===== config.mk =====
export PLATFORM = ihp-sg13g2
export DESIGN_NAME = addsub_share_arb
export DESIGN_NICKNAME = d
export VERILOG_FILES = /design/src/rtl/addsub_arb_pkg.sv /design/src/rtl/addsub_share_arb_rr_pick.sv /design/src/rtl/addsub_share_arb.sv
export SDC_FILE = /design/constraint.sdc
export NUM_CORES = 1
export LEC_CHECK = 0
export BUFFER_PORTS_ARGS = -buffer_cell sg13g2_buf_1
export CORE_AREA = 18 18 87 90
export DETAILED_ROUTE_END_ITERATION = 8
export DIE_AREA = 0 0 105 108
export PLACE_DENSITY = 0.77
export SLEW_MARGIN = 20
export SYNTH_ARGS = -nofsm -noshare
export SYNTH_HDL_FRONTEND = slang
export SYNTH_SLANG_ARGS = --single-unit

===== constraint.sdc =====
create_clock -name clk -period 1.41 [get_ports clk]
set_clock_uncertainty 0.2 [all_clocks]
set_input_delay 0 -clock clk [delete_from_list [all_inputs] [get_ports clk]]
set_output_delay 0 -clock clk [all_outputs]
set_load 0.02 [all_outputs]

===== src/rtl/addsub_arb_pkg.sv =====
// -----------------------------------------------------------------------------
// addsub_arb_pkg
//   Shared types and constants for the add/sub sharing arbiter.
//   - state_t   : scheduler FSM encoding (IDLE -> EXEC -> RESP -> IDLE)
//   - OP_ADD/SUB: request opcode values carried on req_op
//   - ovf_calc  : two's-complement overflow from operand/result sign bits.
//                 It is used only when ADDSUB_ARB_OVF_EN is defined.
// -----------------------------------------------------------------------------
package addsub_arb_pkg;

   typedef enum logic [1:0] {
      ST_IDLE = 2'd0,
      ST_EXEC = 2'd1,
      ST_RESP = 2'd2
   } state_t;

   localparam logic OP_ADD = 1'b0;
   localparam logic OP_SUB = 1'b1;

   // Signed overflow from the sign bits.
   // Add overflows when both operands share a sign and the sum's sign differs.
   // Sub overflows when the operand signs differ and the result's sign differs
   // from A.
   function automatic logic ovf_calc(input logic a_msb,
                                     input logic b_msb,
                                     input logic s_msb,
                                     input logic op);
      logic same_sign;
      same_sign = (a_msb == b_msb);
      if (op == OP_ADD)
         ovf_calc = same_sign && (s_msb != a_msb);
      else
         ovf_calc = !same_sign && (s_msb != a_msb);
   endfunction

endpackage


===== src/rtl/addsub_share_arb_rr_pick.sv =====
// -----------------------------------------------------------------------------
// rr_pick
//   Combinational round-robin priority picker. It searches req_i starting at
//   index ptr_i and moves upward, wrapping at NREQ. The first set bit wins.
//   Ports:
//     req_i  [NREQ]  request vector
//     ptr_i  [IW]    index with highest priority this cycle
//     gnt_o  [NREQ]  one-hot grant; zero when no request is set
//     idx_o  [IW]    binary index of the grant; zero when none
//     any_o          at least one request is present
// -----------------------------------------------------------------------------
module rr_pick #(
   parameter int unsigned NREQ = 2,
   parameter int unsigned IW   = $clog2(NREQ)
) (
   input  logic [NREQ-1:0] req_i,
   input  logic [IW-1:0]   ptr_i,
   output logic [NREQ-1:0] gnt_o,
   output logic [IW-1:0]   idx_o,
   output logic            any_o
);

   int unsigned k;
   logic [IW-1:0] kk;

   always_comb begin
      gnt_o = '0;
      idx_o = '0;
      any_o = 1'b0;
      k     = 0;
      kk    = '0;
      for (int unsigned i = 0; i < NREQ; i++) begin
         k = 32'(ptr_i) + i;
         if (k >= NREQ) k = k - NREQ;
         kk = IW'(k);
         if (!any_o && req_i[kk]) begin
            any_o     = 1'b1;
            gnt_o[kk] = 1'b1;
            idx_o     = kk;
         end
      end
   end

endmodule


===== src/rtl/addsub_share_arb.sv =====
// -----------------------------------------------------------------------------
// addsub_share_arb
//   Round-robin scheduler that shares one combinational ripple add/sub unit
//   among NREQ requesters. It accepts one operation at a time in IDLE. It then
//   drives the adder for SETTLE_CYC cycles, captures S/Cout, and presents the
//   result with the requester ID on a single valid/ready response channel.
//
//   Ports:
//     clk, rst_n             clock, asynchronous active-low reset
//     req_valid/req_ready    per-requester handshake; ready is one-hot, IDLE only
//     req_a/req_b/req_op     per-requester operands (slice i = requester i), op 1=sub
//     rsp_valid/rsp_ready    result handshake
//     rsp_id/rsp_sum/rsp_cout result: requester index, S, raw Cout
//     add_a/add_b/add_cin/add_sop  drive to the shared adder
//     add_s/add_cout         return from the shared adder
//
//   Optional feature: when ADDSUB_ARB_OVF_EN is defined, the rsp_ovf output
//   carries the signed overflow of the operation. It is captured with rsp_sum.
// -----------------------------------------------------------------------------
module addsub_share_arb
   import addsub_arb_pkg::*;
#(
   parameter int unsigned NREQ       = 2,
   parameter int unsigned W          = 4,
   parameter int unsigned SETTLE_CYC = 1
) (
   input  logic                     clk,
   input  logic                     rst_n,
   input  logic [NREQ-1:0]          req_valid,
   output logic [NREQ-1:0]          req_ready,
   input  logic [NREQ*W-1:0]        req_a,
   input  logic [NREQ*W-1:0]        req_b,
   input  logic [NREQ-1:0]          req_op,
   output logic                     rsp_valid,
   input  logic                     rsp_ready,
   output logic [$clog2(NREQ)-1:0]  rsp_id,
   output logic [W-1:0]             rsp_sum,
   output logic                     rsp_cout,
`ifdef ADDSUB_ARB_OVF_EN
   output logic                     rsp_ovf,
`endif
   output logic [W-1:0]             add_a,
   output logic [W-1:0]             add_b,
   output logic                     add_cin,
   output logic                     add_sop,
   input  logic [W-1:0]             add_s,
   input  logic                     add_cout
);

   localparam int unsigned IW       = $clog2(NREQ);
   localparam logic [3:0]  CNT_LAST = 4'(SETTLE_CYC - 1);

   state_t          state_q;
   logic [IW-1:0]   rr_ptr_q;
   logic [IW-1:0]   id_q;
   logic [3:0]      cnt_q;

   logic            rsp_valid_q;
   logic [IW-1:0]   rsp_id_q;
   logic [W-1:0]    rsp_sum_q;
   logic            rsp_cout_q;
`ifdef ADDSUB_ARB_OVF_EN
   logic            rsp_ovf_q;
`endif

   // The adder drive registers also serve as the latched operands. They hold
   // A/B/op for the whole EXEC phase and are cleared on the transition to RESP.
   logic [W-1:0]    add_a_q;
   logic [W-1:0]    add_b_q;
   logic            add_op_q;

   logic [NREQ-1:0] gnt;
   logic [IW-1:0]   gnt_idx;
   logic            gnt_any;
   logic [W-1:0]    sel_a;
   logic [W-1:0]    sel_b;
   logic            sel_op;

   rr_pick #(
      .NREQ (NREQ),
      .IW   (IW)
   ) u_pick (
      .req_i (req_valid),
      .ptr_i (rr_ptr_q),
      .gnt_o (gnt),
      .idx_o (gnt_idx),
      .any_o (gnt_any)
   );

   // Operand mux driven by the one-hot grant
   always_comb begin
      sel_a = '0;
      sel_b = '0;
      for (int unsigned i = 0; i < NREQ; i++) begin
         if (gnt[i]) begin
            sel_a = sel_a | req_a[i*W +: W];
            sel_b = sel_b | req_b[i*W +: W];
         end
      end
      sel_op = |(req_op & gnt);
   end

   assign req_ready = (state_q == ST_IDLE) ? gnt : '0;

   always_ff @(posedge clk or negedge rst_n) begin
      if (!rst_n) begin
         state_q     <= ST_IDLE;
         rr_ptr_q    <= '0;
         id_q        <= '0;
         cnt_q       <= '0;
         rsp_valid_q <= 1'b0;
         rsp_id_q    <= '0;
         rsp_sum_q   <= '0;
         rsp_cout_q  <= 1'b0;
`ifdef ADDSUB_ARB_OVF_EN
         rsp_ovf_q   <= 1'b0;
`endif
         add_a_q     <= '0;
         add_b_q     <= '0;
         add_op_q    <= 1'b0;
      end else begin
         case (state_q)
            ST_IDLE: begin
               if (gnt_any) begin
                  add_a_q  <= sel_a;
                  add_b_q  <= sel_b;
                  add_op_q <= (sel_op == OP_SUB);
                  id_q     <= gnt_idx;
                  rr_ptr_q <= (gnt_idx == IW'(NREQ - 1)) ? '0 : gnt_idx + 1'b1;
                  cnt_q    <= '0;
                  state_q  <= ST_EXEC;
               end
            end
            ST_EXEC: begin
               if (cnt_q == CNT_LAST) begin
                  rsp_sum_q   <= add_s;
                  rsp_cout_q  <= add_cout;
                  rsp_id_q    <= id_q;
`ifdef ADDSUB_ARB_OVF_EN
                  rsp_ovf_q   <= ovf_calc(add_a_q[W-1], add_b_q[W-1],
                                          add_s[W-1], add_op_q);
`endif
                  rsp_valid_q <= 1'b1;
                  add_a_q     <= '0;
                  add_b_q     <= '0;
                  add_op_q    <= 1'b0;
                  cnt_q       <= '0;
                  state_q     <= ST_RESP;
               end else begin
                  cnt_q <= cnt_q + 4'd1;
               end
            end
            ST_RESP: begin
               if (rsp_ready) begin
                  rsp_valid_q <= 1'b0;
                  state_q     <= ST_IDLE;
               end
            end
            default: state_q <= ST_IDLE;
         endcase
      end
   end

   assign rsp_valid = rsp_valid_q;
   assign rsp_id    = rsp_id_q;
   assign rsp_sum   = rsp_sum_q;
   assign rsp_cout  = rsp_cout_q;
`ifdef ADDSUB_ARB_OVF_EN
   assign rsp_ovf   = rsp_ovf_q;
`endif
   assign add_a     = add_a_q;
   assign add_b     = add_b_q;
   assign add_cin   = add_op_q;
   assign add_sop   = add_op_q;

endmodule


### Yosys cells after proc, flatten, opt, wreduce, memory -nomap -nowiden

Index checks and enable logic that the tools add are counted.

* word-level logic and storage cells: 86
* register bits after elaboration: 24
* output and inout port bits: 19

* add/subtract/negate cells: 5
* magnitude comparators: 6
* eq/ne operators: 5
* mux-type cells: 40
* reductions and logical operators: 15
* bitwise logic cells: 4

Operators by type and width (number)
* two-way mux 4 bit: 9
* one-hot mux 4 bit (2 select lines): 3
* two-way mux 1 bit: 17
* two-way mux 2 bit: 6
* AND reduction 3 bit: 3
* OR 4 bit: 2
* != test 2 bit (second input constant): 3
* one-hot mux 2 bit (3 select lines): 1
* AND reduction 2 bit: 3
* adder 4 x 1 -> 4 bit (second input constant): 1
* logical NOT 4 bit: 1
* less-than comparator 1 x 2 -> 1 bit (second input constant): 2
* one-hot mux 1 bit (2 select lines): 2
* nonzero test 2 bit: 2
* logical AND 1 bit: 3
* adder 1 x 1 -> 2 bit (second input constant): 1
* AND 2 bit: 1
* demux 1 bit (select 1 bit): 2
* equality test 2 x 1 -> 1 bit (second input constant): 1
* equality test 2 bit (second input constant): 1
* greater-or-equal comparator 1 bit (second input constant): 2
* greater-or-equal comparator 1 x 2 -> 1 bit (second input constant): 1
* greater-or-equal comparator 2 bit (second input constant): 1
* logical NOT 2 bit: 1
* 5 further kinds: 6

### Depth between registers and ports, before layout

Gate-level depths: netlist (run 1).

* word-level depth: 14
* gate-level depth with buffers: 6

### Cells and area by module

Synthesis (run 1) repeated with hierarchy kept, for this count alone.

* cells, all modules: 119
* area, all modules: 2233.2 um2

Modules (own cells, without submodules)
* addsub_share_arb: instances 1, area an instance 2184.2 um2, cells an instance 113, sequential area each 1175.7 um2
* rr_pick: instances 1, area an instance 49.0 um2, cells an instance 6, sequential area each 0.0 um2

### Worst setup path before layout (run 1)

OpenSTA, ideal clock, no wires.

* path kind: reg2reg
* start: reg cnt_q[0]
* end: reg add_a_q[0] (netlist: add_a[0])
* buffers on the path: 2
* path slack: 0.227 ns
* data arrival time: 0.864 ns
* data required time: 1.091 ns
* cell stages (with the launch flop): 7
* path through: dfrbpq_1 nor4_2 nand3_1 buf_4 buf_16 and3_1 a21o_1

* cells in the longest elaborated chain, start to end: 3

RTL lines
* start, declared: line addsub_share_arb.sv:56 `logic [3:0] cnt_q;`
* start signal, assigned: line addsub_share_arb.sv:150 `cnt_q <= cnt_q + 4'd1;`
* logical NOT 4 bit: line addsub_share_arb.sv:135 `if (cnt_q == CNT_LAST) begin`
* != test 2 bit (no line)
* AND reduction 3 bit (no line)
* end signal, assigned: line addsub_share_arb.sv:125 `add_a_q <= sel_a;`
* end, declared: line addsub_share_arb.sv:68 `logic [W-1:0] add_a_q;`

Every way passes these cells.
A chain may end at the register's enable or synchronous reset.

### Final worst setup path (run 1)

* start: in req_valid[1]
* end: reg add_op_q (netlist: add_cin)

* cells in the longest elaborated chain, start to end: 10

RTL lines
* start, declared: line addsub_share_arb.sv:29 `input logic [NREQ-1:0] req_valid,`
* two-way mux 1 bit (not written as such) (2 in a row): line addsub_share_arb_rr_pick.sv:36 `if (!any_o && req_i[kk]) begin`
* two-way mux 1 bit: line addsub_share_arb_rr_pick.sv:36
* logical NOT 1 bit: line addsub_share_arb_rr_pick.sv:36
* logical AND 1 bit: line addsub_share_arb_rr_pick.sv:36
* two-way mux 2 bit: line addsub_share_arb_rr_pick.sv:36
* AND 2 bit: line addsub_share_arb.sv:100 `sel_op = |(req_op & gnt);`
* OR reduction 2 bit: line addsub_share_arb.sv:100
* two-way mux 1 bit: line addsub_share_arb.sv:124 `if (gnt_any) begin`
* one-hot mux 1 bit (2 select lines): line addsub_share_arb.sv:122 `case (state_q)`
* end signal, assigned: line addsub_share_arb.sv:127 `add_op_q <= (sel_op == OP_SUB);`
* end, declared: line addsub_share_arb.sv:70 `logic add_op_q;`

Several ways; a longest one is shown, not always the timed one. The select of a mux whose other input is x is not followed.

==> reports/results.txt, run 1 <==
Final net count: 237
Final critical-path required period: 1310 ps
Clk buf depth: 2
Synthesized cell area: 2250 um2
Synthesized instance count: 122
Non-filler cells in the finished layout: 207
DIE WIDTH: 105 um
Starting density of the core: 0.482
Largest family of logic cells by synthesized area: simple AND/OR/NAND/NOR gates
Worst Path Max Fanout: 4
Worst R2R Path Depth: 4
Top cells by count, synth: dfrbpq_1 (24), inv_1 (13), nand3_1 (13)
Seq/Total Area, Yosys: 0.522
Crit path DAT: 1200 ps
Worst-Margin Slew: 228 ps
Number of buffers created by CTS: 5
Post-synthesis compound-gate area fraction: 0.134
Initial DRC Count: 128
Critical path startpoint category: primary input
Count of final max-slew check failures: 0
Post-DRT Antenna Nets: 0
P&R area growth vs syn: 36.1%
Critical path depth: 7
WP buf/inv: 3
Headroom to the max-slew limit: 0.909
IO Port Bufs: 46
Final setup viols: 0
#FFs+latches synth: 24
Status: finished clean
Worst-skew pair later-pin latency: 200 ps
Worst path cell trace: dlygate4sd3_1 -> buf_1 -> nand2_1 -> nand3_1 -> dlygate4sd3_1 -> o21ai_1 -> a21o_1
Critical path's top delay family: buffers and inverters
Drt first pass iters: 4
Multi-input logic area: 878 um2
Worst path slowest cell: dlygate4sd3_1
# Max-Cap Violations: 0
Yosys cell types: 22
Fmax achieved: 764 MHz
Syn Nets: 150
Setup Crit Path Kind: in2reg
First-pass GRT wire length: 8490 um
# Taps: 0
Slowest cell delay on critical path: 400 ps
PnR worst setup slack: 101 ps
Peak supply drop: 9.94 mV
Fin. Hold Viols: 0
Largest net degree at the start of global routing: 9
H-tree depth: 2
Placed instance count: 174
DRT Wirelength: 5240 um
IO Count: 47
Dpl ws: 190 ps
Avg WL per Cell: 25.3 um
Hold path cells: 2
Simple-gate area share of the yosys netlist: 0.186
Register area: 1180 um2
GR Overflow Total: 0
Die height: 108 um
CTS sink cnt: 24
Max-fanout violation count: 0
Post-layout util: 0.656
Share of cells above drive strength 1: 0.0773
Setup crit end kind: flip-flop
Worst EP required: 1300 ps
Vias: 1211
CP dominant cell by count: dlygate4sd3_1
YS warnings: 1
Total core area: 4670 um2
Reg clk slew, reported paths: 60 ps
Setup TNS: 0 ps
Fillers: 245
CTS tree: done
ANT cells: 0
Unrepaired setup endpoints after global routing: false
GR Util All Layers: 0.0687
Post-DP HPWL: 3750 um
Xor/xnor cell area share of the yosys netlist: 0
LEAKAGE: 120 nW
Num rows: 18
Share of the synthesized area in the top cell type: 0.522
Initial antenna violation count: 0
Worst min path class: reg2reg
Post-synthesis average cell area: 18.5 um2
Final Cycle Share: 0.928
Vias/cell: 5.85
Pwr/cell area: 818 nW/um2
Die area: 11300 um2
DR DRC count: 0
Post-synth top area cell: dfrbpq_1
Top-count cell post-synth: dfrbpq_1
Top_reg_cell synth: dfrbpq_1
Vias in the first global route: 1232
Multiplexer area fraction after synthesis: 0.0701
Synth area leaders: dfrbpq_1 (52%), a21o_1 (6.8%), mux2_2 (6.2%)
Placer congestion estimate: 0.568
Root buf cell: buf_2
Final Power: 2.51 mW
-- final timing paths --
kind,to,slack [ps],start
max,add_cin,100,req_valid[1]
min,rsp_valid,120,rsp_valid
max reg2reg,rsp_sum[3],150,cnt_q[0]
min reg2reg,rsp_valid,120,rsp_valid
max in group asynchronous,rr_ptr_q,470,rst_n
min in group asynchronous,add_a[2],240,rst_n
-- metal layers --
metal,track usage,vias to the layer above,part of all wire,wire length [um]
Metal5,0,-,0.00076,4
Metal4,0.00452,2,0.062,324
Metal3,0.0911,56,0.38,2010
Metal2,0.190,542,0.55,2910
Metal1,-,611,-,-
-- flip-flops by register name, indices dropped and copies added, names as in the netlist --
name,cells
rsp_sum,4
add_a,4
cnt_q,4
rsp_id,1
rr_ptr_q,1
add_b,4
add_cin,1
rsp_valid,1
rsp_cout,1
id_q,1
state_q,2
-- cells in the final DEF (no fill, tap or decap) --
cell type / n
a21o_1: 12
a21oi_1: 2
a22oi_1: 2
and3_1: 10
buf_1: 57
buf_2: 6
buf_4: 1
dfrbpq_1: 24
dlygate4sd3_1: 28
inv_1: 13
mux2_1: 1
mux2_2: 7
nand2_1: 5
nand2b_1: 2
nand3_1: 13
nor2_1: 5
nor2b_2: 1
nor3_1: 3
nor4_2: 1
o21ai_1: 12
or2_1: 1
or3_1: 1
-- stage by stage --
step | hold WS, ps | area, um2
CTS | 121 | 3060
finish | 116 | 3060
floorplan | -119 | 2250
global route | 130 | 3060
detailed placement | -19.7 | 2560
global placement | -4.96 | 2560
-- layout make-up --
type / count / share of cell area
inverter: 13 / 0.0231
clock buffer: 5 / 0.0148
timing repair buffer: 87 / 0.292
multi-input combinational: 78 / 0.287
sequential: 24 / 0.384
-- worst min-delay path: cells and delay by family (launching register included) --
kind             cells  cell delay (ps)
AO/OA/AOI/OAI        1               50
AND/OR/NAND/NOR      1               30
flip-flops           1              200
-- logic make-up after synthesis --
kind of cell,count (synthesis)
muxes,8
buffers and inverters,20
DFF,24
and+or+nand+nor,42
AOI/OAI and AO/OA,28
-- where the power goes --
group          switching [mW]  total [mW]  internal [mW]
Sequential              0.108        1.38           1.28
Combinational           0.484       0.920          0.436
Clock                   0.131       0.202         0.0709
-- repair_timing --
item | 4_1_cts | 5_1_grt
resized for setup | 0 | 1
hold buffers | 28 | 0
setup endpoints to repair | 0 | 1
hold endpoints to repair | 22 | 0
setup buffers | 0 | 0
Power figures use the tool's default switching activity.
==> run 2: changes to the inputs <==
Settings changed: CORE_AREA 18 18 87 90 to 22 22 91 94, DIE_AREA 0 0 105 108 to 0 0 113 116.
Clock period 1.41 ns to 1.45 ns, I/O delays scaled along.
==> run 2 against run 1 <==
Compared with the run above:
- register-to-register slack got worse by 40 ps
- hold slack got worse by 1.4 ps
- first-iteration DRC count decreased by 21%
- worst setup slack improved by 7.4 ps
- global-route usage decreased by 0.86 points
- die area increased by 16%
- wire length increased by 3.3%
- flip-flop and latch count unchanged
- core utilization decreased by 0.19 points
- critical path type is now reg2reg
- critical endpoint is now rsp_sum[0]
==> reports/results.txt, run 2 (same netlist as run 1, synthesis figures left out) <==
Initial DRC Count: 101 (-21%)
Die area: 13100 um2 (+16%)
Largest net degree at the start of global routing: 9 (unchanged)
Worst EP required: 1330 ps (+30 ps)
Cells resized by post-CTS repair: 0 (unchanged)
PnR worst setup slack: 108 ps (+7.43 ps)
Fin. Hold Viols: 0 (unchanged)
Placed instance count: 173 (-0.57%)
Share of cells above drive strength 1: 0.0728 (-0.00448)
Pwr/cell area: 797 nW/um2 (-2.6%)
Switch share: 0.290 (+0.00165)
Crit path DAT: 1220 ps (+20 ps)
Setup crit end kind: flip-flop
GR Overflow Total: 0 (unchanged)
Vias in the first global route: 1251 (+1.5%)
Placer congestion estimate: 0.573 (+0.86%)
Worst Path Max Fanout: 7 (+3)
Avg WL per Cell: 26.3 um (+3.8%)
Die height: 116 um (+7.4%)
Reg clk slew, reported paths: 70 ps (about the same)
Slowest cell delay on critical path: 240 ps (-160 ps)
Fmax achieved: 745 MHz
# Max-Cap Violations: 0 (unchanged)
Post-DRT Antenna Nets: 0 (unchanged)
NetSw: 706 uW (-2.3%)
First-pass GRT wire length: 8550 um (+0.77%)
Hold path cells: 2 (unchanged)
Final net count: 236 (-0.42%)
DRT Wirelength: 5420 um (+3.3%)
Num rows: 18 (unchanged)
Vias/cell: 5.93 (+1.3%)
Reg power frac: 0.554 (+0.002)
Count of final max-slew check failures: 0 (unchanged)
Setup TNS: 0 ps (unchanged)
DR DRC count: 0 (unchanged)
IO Count: 47 (unchanged)
Most common cell after layout, fill and taps aside: buf_1
Comb power frac: 0.363 (-0.004)
P&R area growth vs syn: 35.7%
# Taps: 0 (unchanged)
Vias: 1221 (+0.83%)
Unrepaired setup endpoints after global routing: false
Hold path start: rsp_valid
GR Util All Layers: 0.0600 (-0.00861)
Dpl ws: 140 ps (-50.4 ps)
Clk buf depth: 2 (unchanged)
CTS tree: done
Root buf cell: buf_2
Max-fanout violation count: 0 (unchanged)
Post-DP HPWL: 3980 um (+5.9%)
Worst path cell trace: nor4_2 -> nand3_1 -> buf_1 -> mux2_2
Worst r2r src: cnt_q[1]
Post-layout util: 0.654 (-0.00194)
Status: finished clean
Headroom to the max-slew limit: 0.903 (-0.00636)
Peak supply drop: 4.33 mV (-56%)
Commonest cells after routing, fill and taps aside: buf_1 (57), dlygate4sd3_1 (28), dfrbpq_1 (24), inv_1 (13), nand3_1 (13)
DIE WIDTH: 113 um (+7.6%)
Setup Crit Path Kind: reg2reg
Number of buffers created by CTS: 5 (unchanged)
CTS sink cnt: 24 (unchanged)
Final setup viols: 0 (unchanged)
ANT cells: 0 (unchanged)
H-tree depth: 2 (unchanged)
Int Pwr: 1.73 mW (-3.1%)
Drt first pass iters: 4 (unchanged)
Clock network power share: 0.083 (+0.002)
Final critical-path required period: 1340 ps
LEAKAGE: 125 nW (+4.1%)
R2R Path End: rsp_sum[0]
Worst R2R Path Depth: 4 (unchanged)
Worst path slowest cell: dfrbpq_1
Final Cycle Share: 0.925
Total core area: 4670 um2 (unchanged)
Worst R2R Setup Slack: 110 ps (-40 ps)
Worst-skew pair later-pin latency: 200 ps (about the same)
Worst min path class: reg2reg
WHS Endpoint: rsp_valid
Final Power: 2.44 mW (-2.8%)
Non-filler cells in the finished layout: 206 (-0.48%)
Critical path startpoint category: flip-flop
Initial antenna violation count: 0 (unchanged)
Starting density of the core: 0.482 (unchanged)
Worst-Margin Slew: 244 ps (+15.9 ps)
IO Port Bufs: 46 (unchanged)
-- run 2: how the worst max path moves through the flow --
stage	cells after the start	end	slack, ps	start
2_1_floorplan	6	add_a[0]	270	cnt_q[0]
3_3_place_gp	4	rsp_cout	210	cnt_q[0]
3_5_place_dp	4	rsp_sum[0]	140	cnt_q[1]
4_1_cts	4	rsp_sum[0]	110	cnt_q[1]
5_1_grt	4	rsp_sum[0]	40	cnt_q[1]
6_report	4	rsp_sum[0]	110	cnt_q[1]
-- run 2: power by group through the flow --
stage / logic [mW] / registers (mW) / clock network (mW)
floorplan: 0.580 / 1.44 / 0
global placement: 0.810 / 1.35 / 0
detailed placement: 0.834 / 1.37 / 0
CTS: 0.883 / 1.35 / 0.207
global route: 0.959 / 1.37 / 0.224
finish: 0.885 / 1.35 / 0.201
-- run 2: repair_timing --
item                      4_1_cts  5_1_grt
setup buffers                   0        0
hold endpoints to repair       23        0
hold buffers                   28        0
-- run 2: worst max-delay path, delay by kind of cell, from the launching register on --
| kind | cells | cell delay [ps] |
|---|---|---|
| buffers and inverters | 1 | 190 |
| flip-flops | 1 | 240 |
| multiplexers | 1 | 180 |
| AND/OR/NAND/NOR | 2 | 410 |
-- run 2: final cells by class --
cell class | count | area (um2)
inverters | 13 | 70.8
multi-input cells | 78 | 878
repair buffers | 86 | 885
fillers | 223 | 1610
clock buffers | 5 | 45.4
flip-flops and latches | 24 | 1180
-- run 2: routing by layer --
layer | global-route usage | up-vias | wire, um | part of all wire
Metal1 | - | 611 | - | -
Metal2 | 0.156 | 559 | 2940 | 0.54
Metal3 | 0.0897 | 51 | 2200 | 0.41
Metal4 | 0.00214 | 0 | 268 | 0.049
Metal5 | 0 | - | 0 | 0
-- run 2: stage by stage --
stage               area [um2]  hold slack (ps)
detailed placement        2550            -22.0
floorplan                 2250             -119
CTS                       3060              120
global route              3060              135
finish                    3060              114
global placement          2550            -26.0
==> run 3: changes to the inputs <==
Settings changed: CORE_AREA 22 22 91 94 to 22 22 89 92, CTS_BUF_LIST set to sg13g2_buf_2 sg13g2_buf_4 sg13g2_buf_8, DIE_AREA 0 0 113 116 to 0 0 111 114, PLACE_DENSITY 0.77 to 0.81.
==> run 3 against run 2 <==
Compared with the run above:
- die area down 3.5%
- flip-flop and latch count unchanged
- largest power group unchanged
- final cell count up 1.9%
- core utilization up 3.1 points
- worst setup slack worse by 37 ps
==> reports/results.txt, run 3 (same netlist as run 1, synthesis figures left out) <==
Worst-Margin Slew: 267 ps (+23.6 ps)
Fillers: 193 (-13%)
Worst path cell trace: nand2_1 -> buf_8 -> nand3_1 -> dlygate4sd3_1 -> o21ai_1 -> a21o_1
Post-layout util: 0.685 (+0.0312)
PnR worst setup slack: 71.9 ps (-36.6 ps)
Peak supply drop: 5.80 mV (+34%)
Initial DRC Count: 115 (+14%)
CTS tree: done
Die height: 114 um (-1.7%)
Placed cell area: 2560 um2 (+0.28%)
Number of buffers created by CTS: 5 (unchanged)
Crit path DAT: 1260 ps (+40 ps)
Slowest cell delay on critical path: 410 ps (+170 ps)
Clk buf depth: 2 (unchanged)
Initial antenna violation count: 0 (unchanged)
Vias/cell: 5.66 (-4.5%)
Drt first pass iters: 4 (unchanged)
Worst R2R Setup Slack: 70 ps (-40 ps)
Final net count: 240 (+1.7%)
Placed instance count: 175 (+1.2%)
Final critical-path required period: 1380 ps (+36.6 ps)
Fmax achieved: 726 MHz (-2.7%)
Dpl ws: 120 ps (-20.2 ps)
Final instance area: 3110 um2 (+1.8%)
ANT cells: 0 (unchanged)
Status: finished clean
Reg clk slew, reported paths: 60 ps (about the same)
GR Util All Layers: 0.0617 (+0.00170)
Total core area: 4540 um2 (-2.8%)
DRT Wirelength: 5370 um (-0.83%)
First-pass GRT wire length: 8270 um (-3.3%)
Final Cycle Share: 0.950 (+0.0252)
Critical path startpoint category: flip-flop
Post-DP HPWL: 3890 um (-2.2%)
Most common cell after layout, fill and taps aside: buf_1
Pwr/cell area: 790 nW/um2 (-0.92%)
Root buf cell: buf_2
P&R area growth vs syn: 38.2%
DIE WIDTH: 111 um (-1.8%)
Largest net degree at the start of global routing: 9 (unchanged)
GR Overflow Total: 0 (unchanged)
Max-fanout violation count: 0 (unchanged)
Share of cells above drive strength 1: 0.0714 (-0.00139)
# Max-Cap Violations: 0 (unchanged)
# Taps: 0 (unchanged)
Vias in the first global route: 1188 (-5.0%)
CTS sink cnt: 24 (unchanged)
LEAKAGE: 116 nW (-7.5%)
IO Port Bufs: 46 (unchanged)
Avg WL per Cell: 25.6 um (-2.7%)
Setup Crit Path Kind: reg2reg
Worst EP required: 1330 ps (about the same)
Worst Path Max Fanout: 8 (+1)
Starting density of the core: 0.496 (+0.0139)
Fin. Hold Viols: 0 (unchanged)
Headroom to the max-slew limit: 0.893 (-0.00941)
Placer congestion estimate: 0.548 (-4.2%)
Post-CTS Setup Bufs: 0 (unchanged)
Worst min path class: in2reg
Count of final max-slew check failures: 0 (unchanged)
H-tree depth: 2 (unchanged)
Num rows: 18 (unchanged)
Final setup viols: 0 (unchanged)
DR DRC count: 0 (unchanged)
Commonest cells after routing, fill and taps aside: buf_1 (59), dlygate4sd3_1 (30), dfrbpq_1 (24), inv_1 (13), nand3_1 (13)
IO Count: 47 (unchanged)
Post-DRT Antenna Nets: 0 (unchanged)
Worst path slowest cell: dlygate4sd3_1
Die area: 12700 um2 (-3.5%)
Setup crit end kind: flip-flop
Final Power: 2.46 mW (+0.90%)
Non-filler cells in the finished layout: 210 (+1.9%)
Worst-skew pair later-pin latency: 200 ps (about the same)
Vias: 1189 (-2.6%)
run 3: cell types whose count changed in the layout (fill, tap and decap cells not counted):
| cell | change |
|---|---|
| buf_1 | +2 |
| dlygate4sd3_1 | +2 |
| buf_4 | -1 |
| buf_8 | +1 |
run 3: timing repair:
| action | CTS | global route |
|---|---|---|
| hold endpoints to repair | 22 | 0 |
| gates resized for setup | 0 | 3 |
| hold buffers | 30 | 0 |
| setup endpoints to repair | 0 | 1 |
run 3: area by class of cell:
class | instances | area (um2) | area share
clock buffer | 5 | 45.4 | 0.0146
timing repair buffer | 90 | 942 | 0.303
multi-input combinational | 78 | 878 | 0.282
sequential | 24 | 1180 | 0.378
inverter | 13 | 70.8 | 0.0227
run 3: final timing paths:
check                        startpoint          to  cells past startpoint
min in group asynchronous         rst_n  state_q[1]                      2
max reg2reg                    rr_ptr_q    add_b[0]                      6
max in group asynchronous         rst_n        id_q                      3
min                        req_valid[1]    cnt_q[3]                      5
max                            rr_ptr_q    add_b[0]                      6
min reg2reg                   rsp_valid   rsp_valid                      2
run 3: power by group:
part           total, mW  switching (mW)  internal (mW)
logic              0.906           0.464          0.442
clock network      0.196           0.126         0.0690
registers           1.36           0.114           1.24
total               2.46           0.705           1.75
run 3: worst max-delay path: cells and delay by family, from the launching register on:
| family | cells | cell delay [ps] |
|---|---|---|
| simple gates | 2 | 170 |
| flops | 1 | 210 |
| compound gates | 2 | 180 |
| buf+inv | 2 | 510 |
run 3: stage by stage:
| stage | TNS [ps] | hold WS, ps |
|---|---|---|
| 2_1_floorplan | 0 | -119 |
| 6_report | 0 | 17.3 |
| 5_1_grt | -22.1 | 48.2 |
| 4_1_cts | 0 | 0.0405 |
| 3_3_place_gp | 0 | -37.2 |
| 3_5_place_dp | 0 | -34.8 |
run 3: routing by layer:
layer / global-route usage / up-vias / wire length, um
Metal5: 0 / - / 0
Metal4: 0 / 0 / 270
Metal3: 0.0791 / 40 / 1960
Metal2: 0.184 / 534 / 3140
Metal1: - / 615 / -
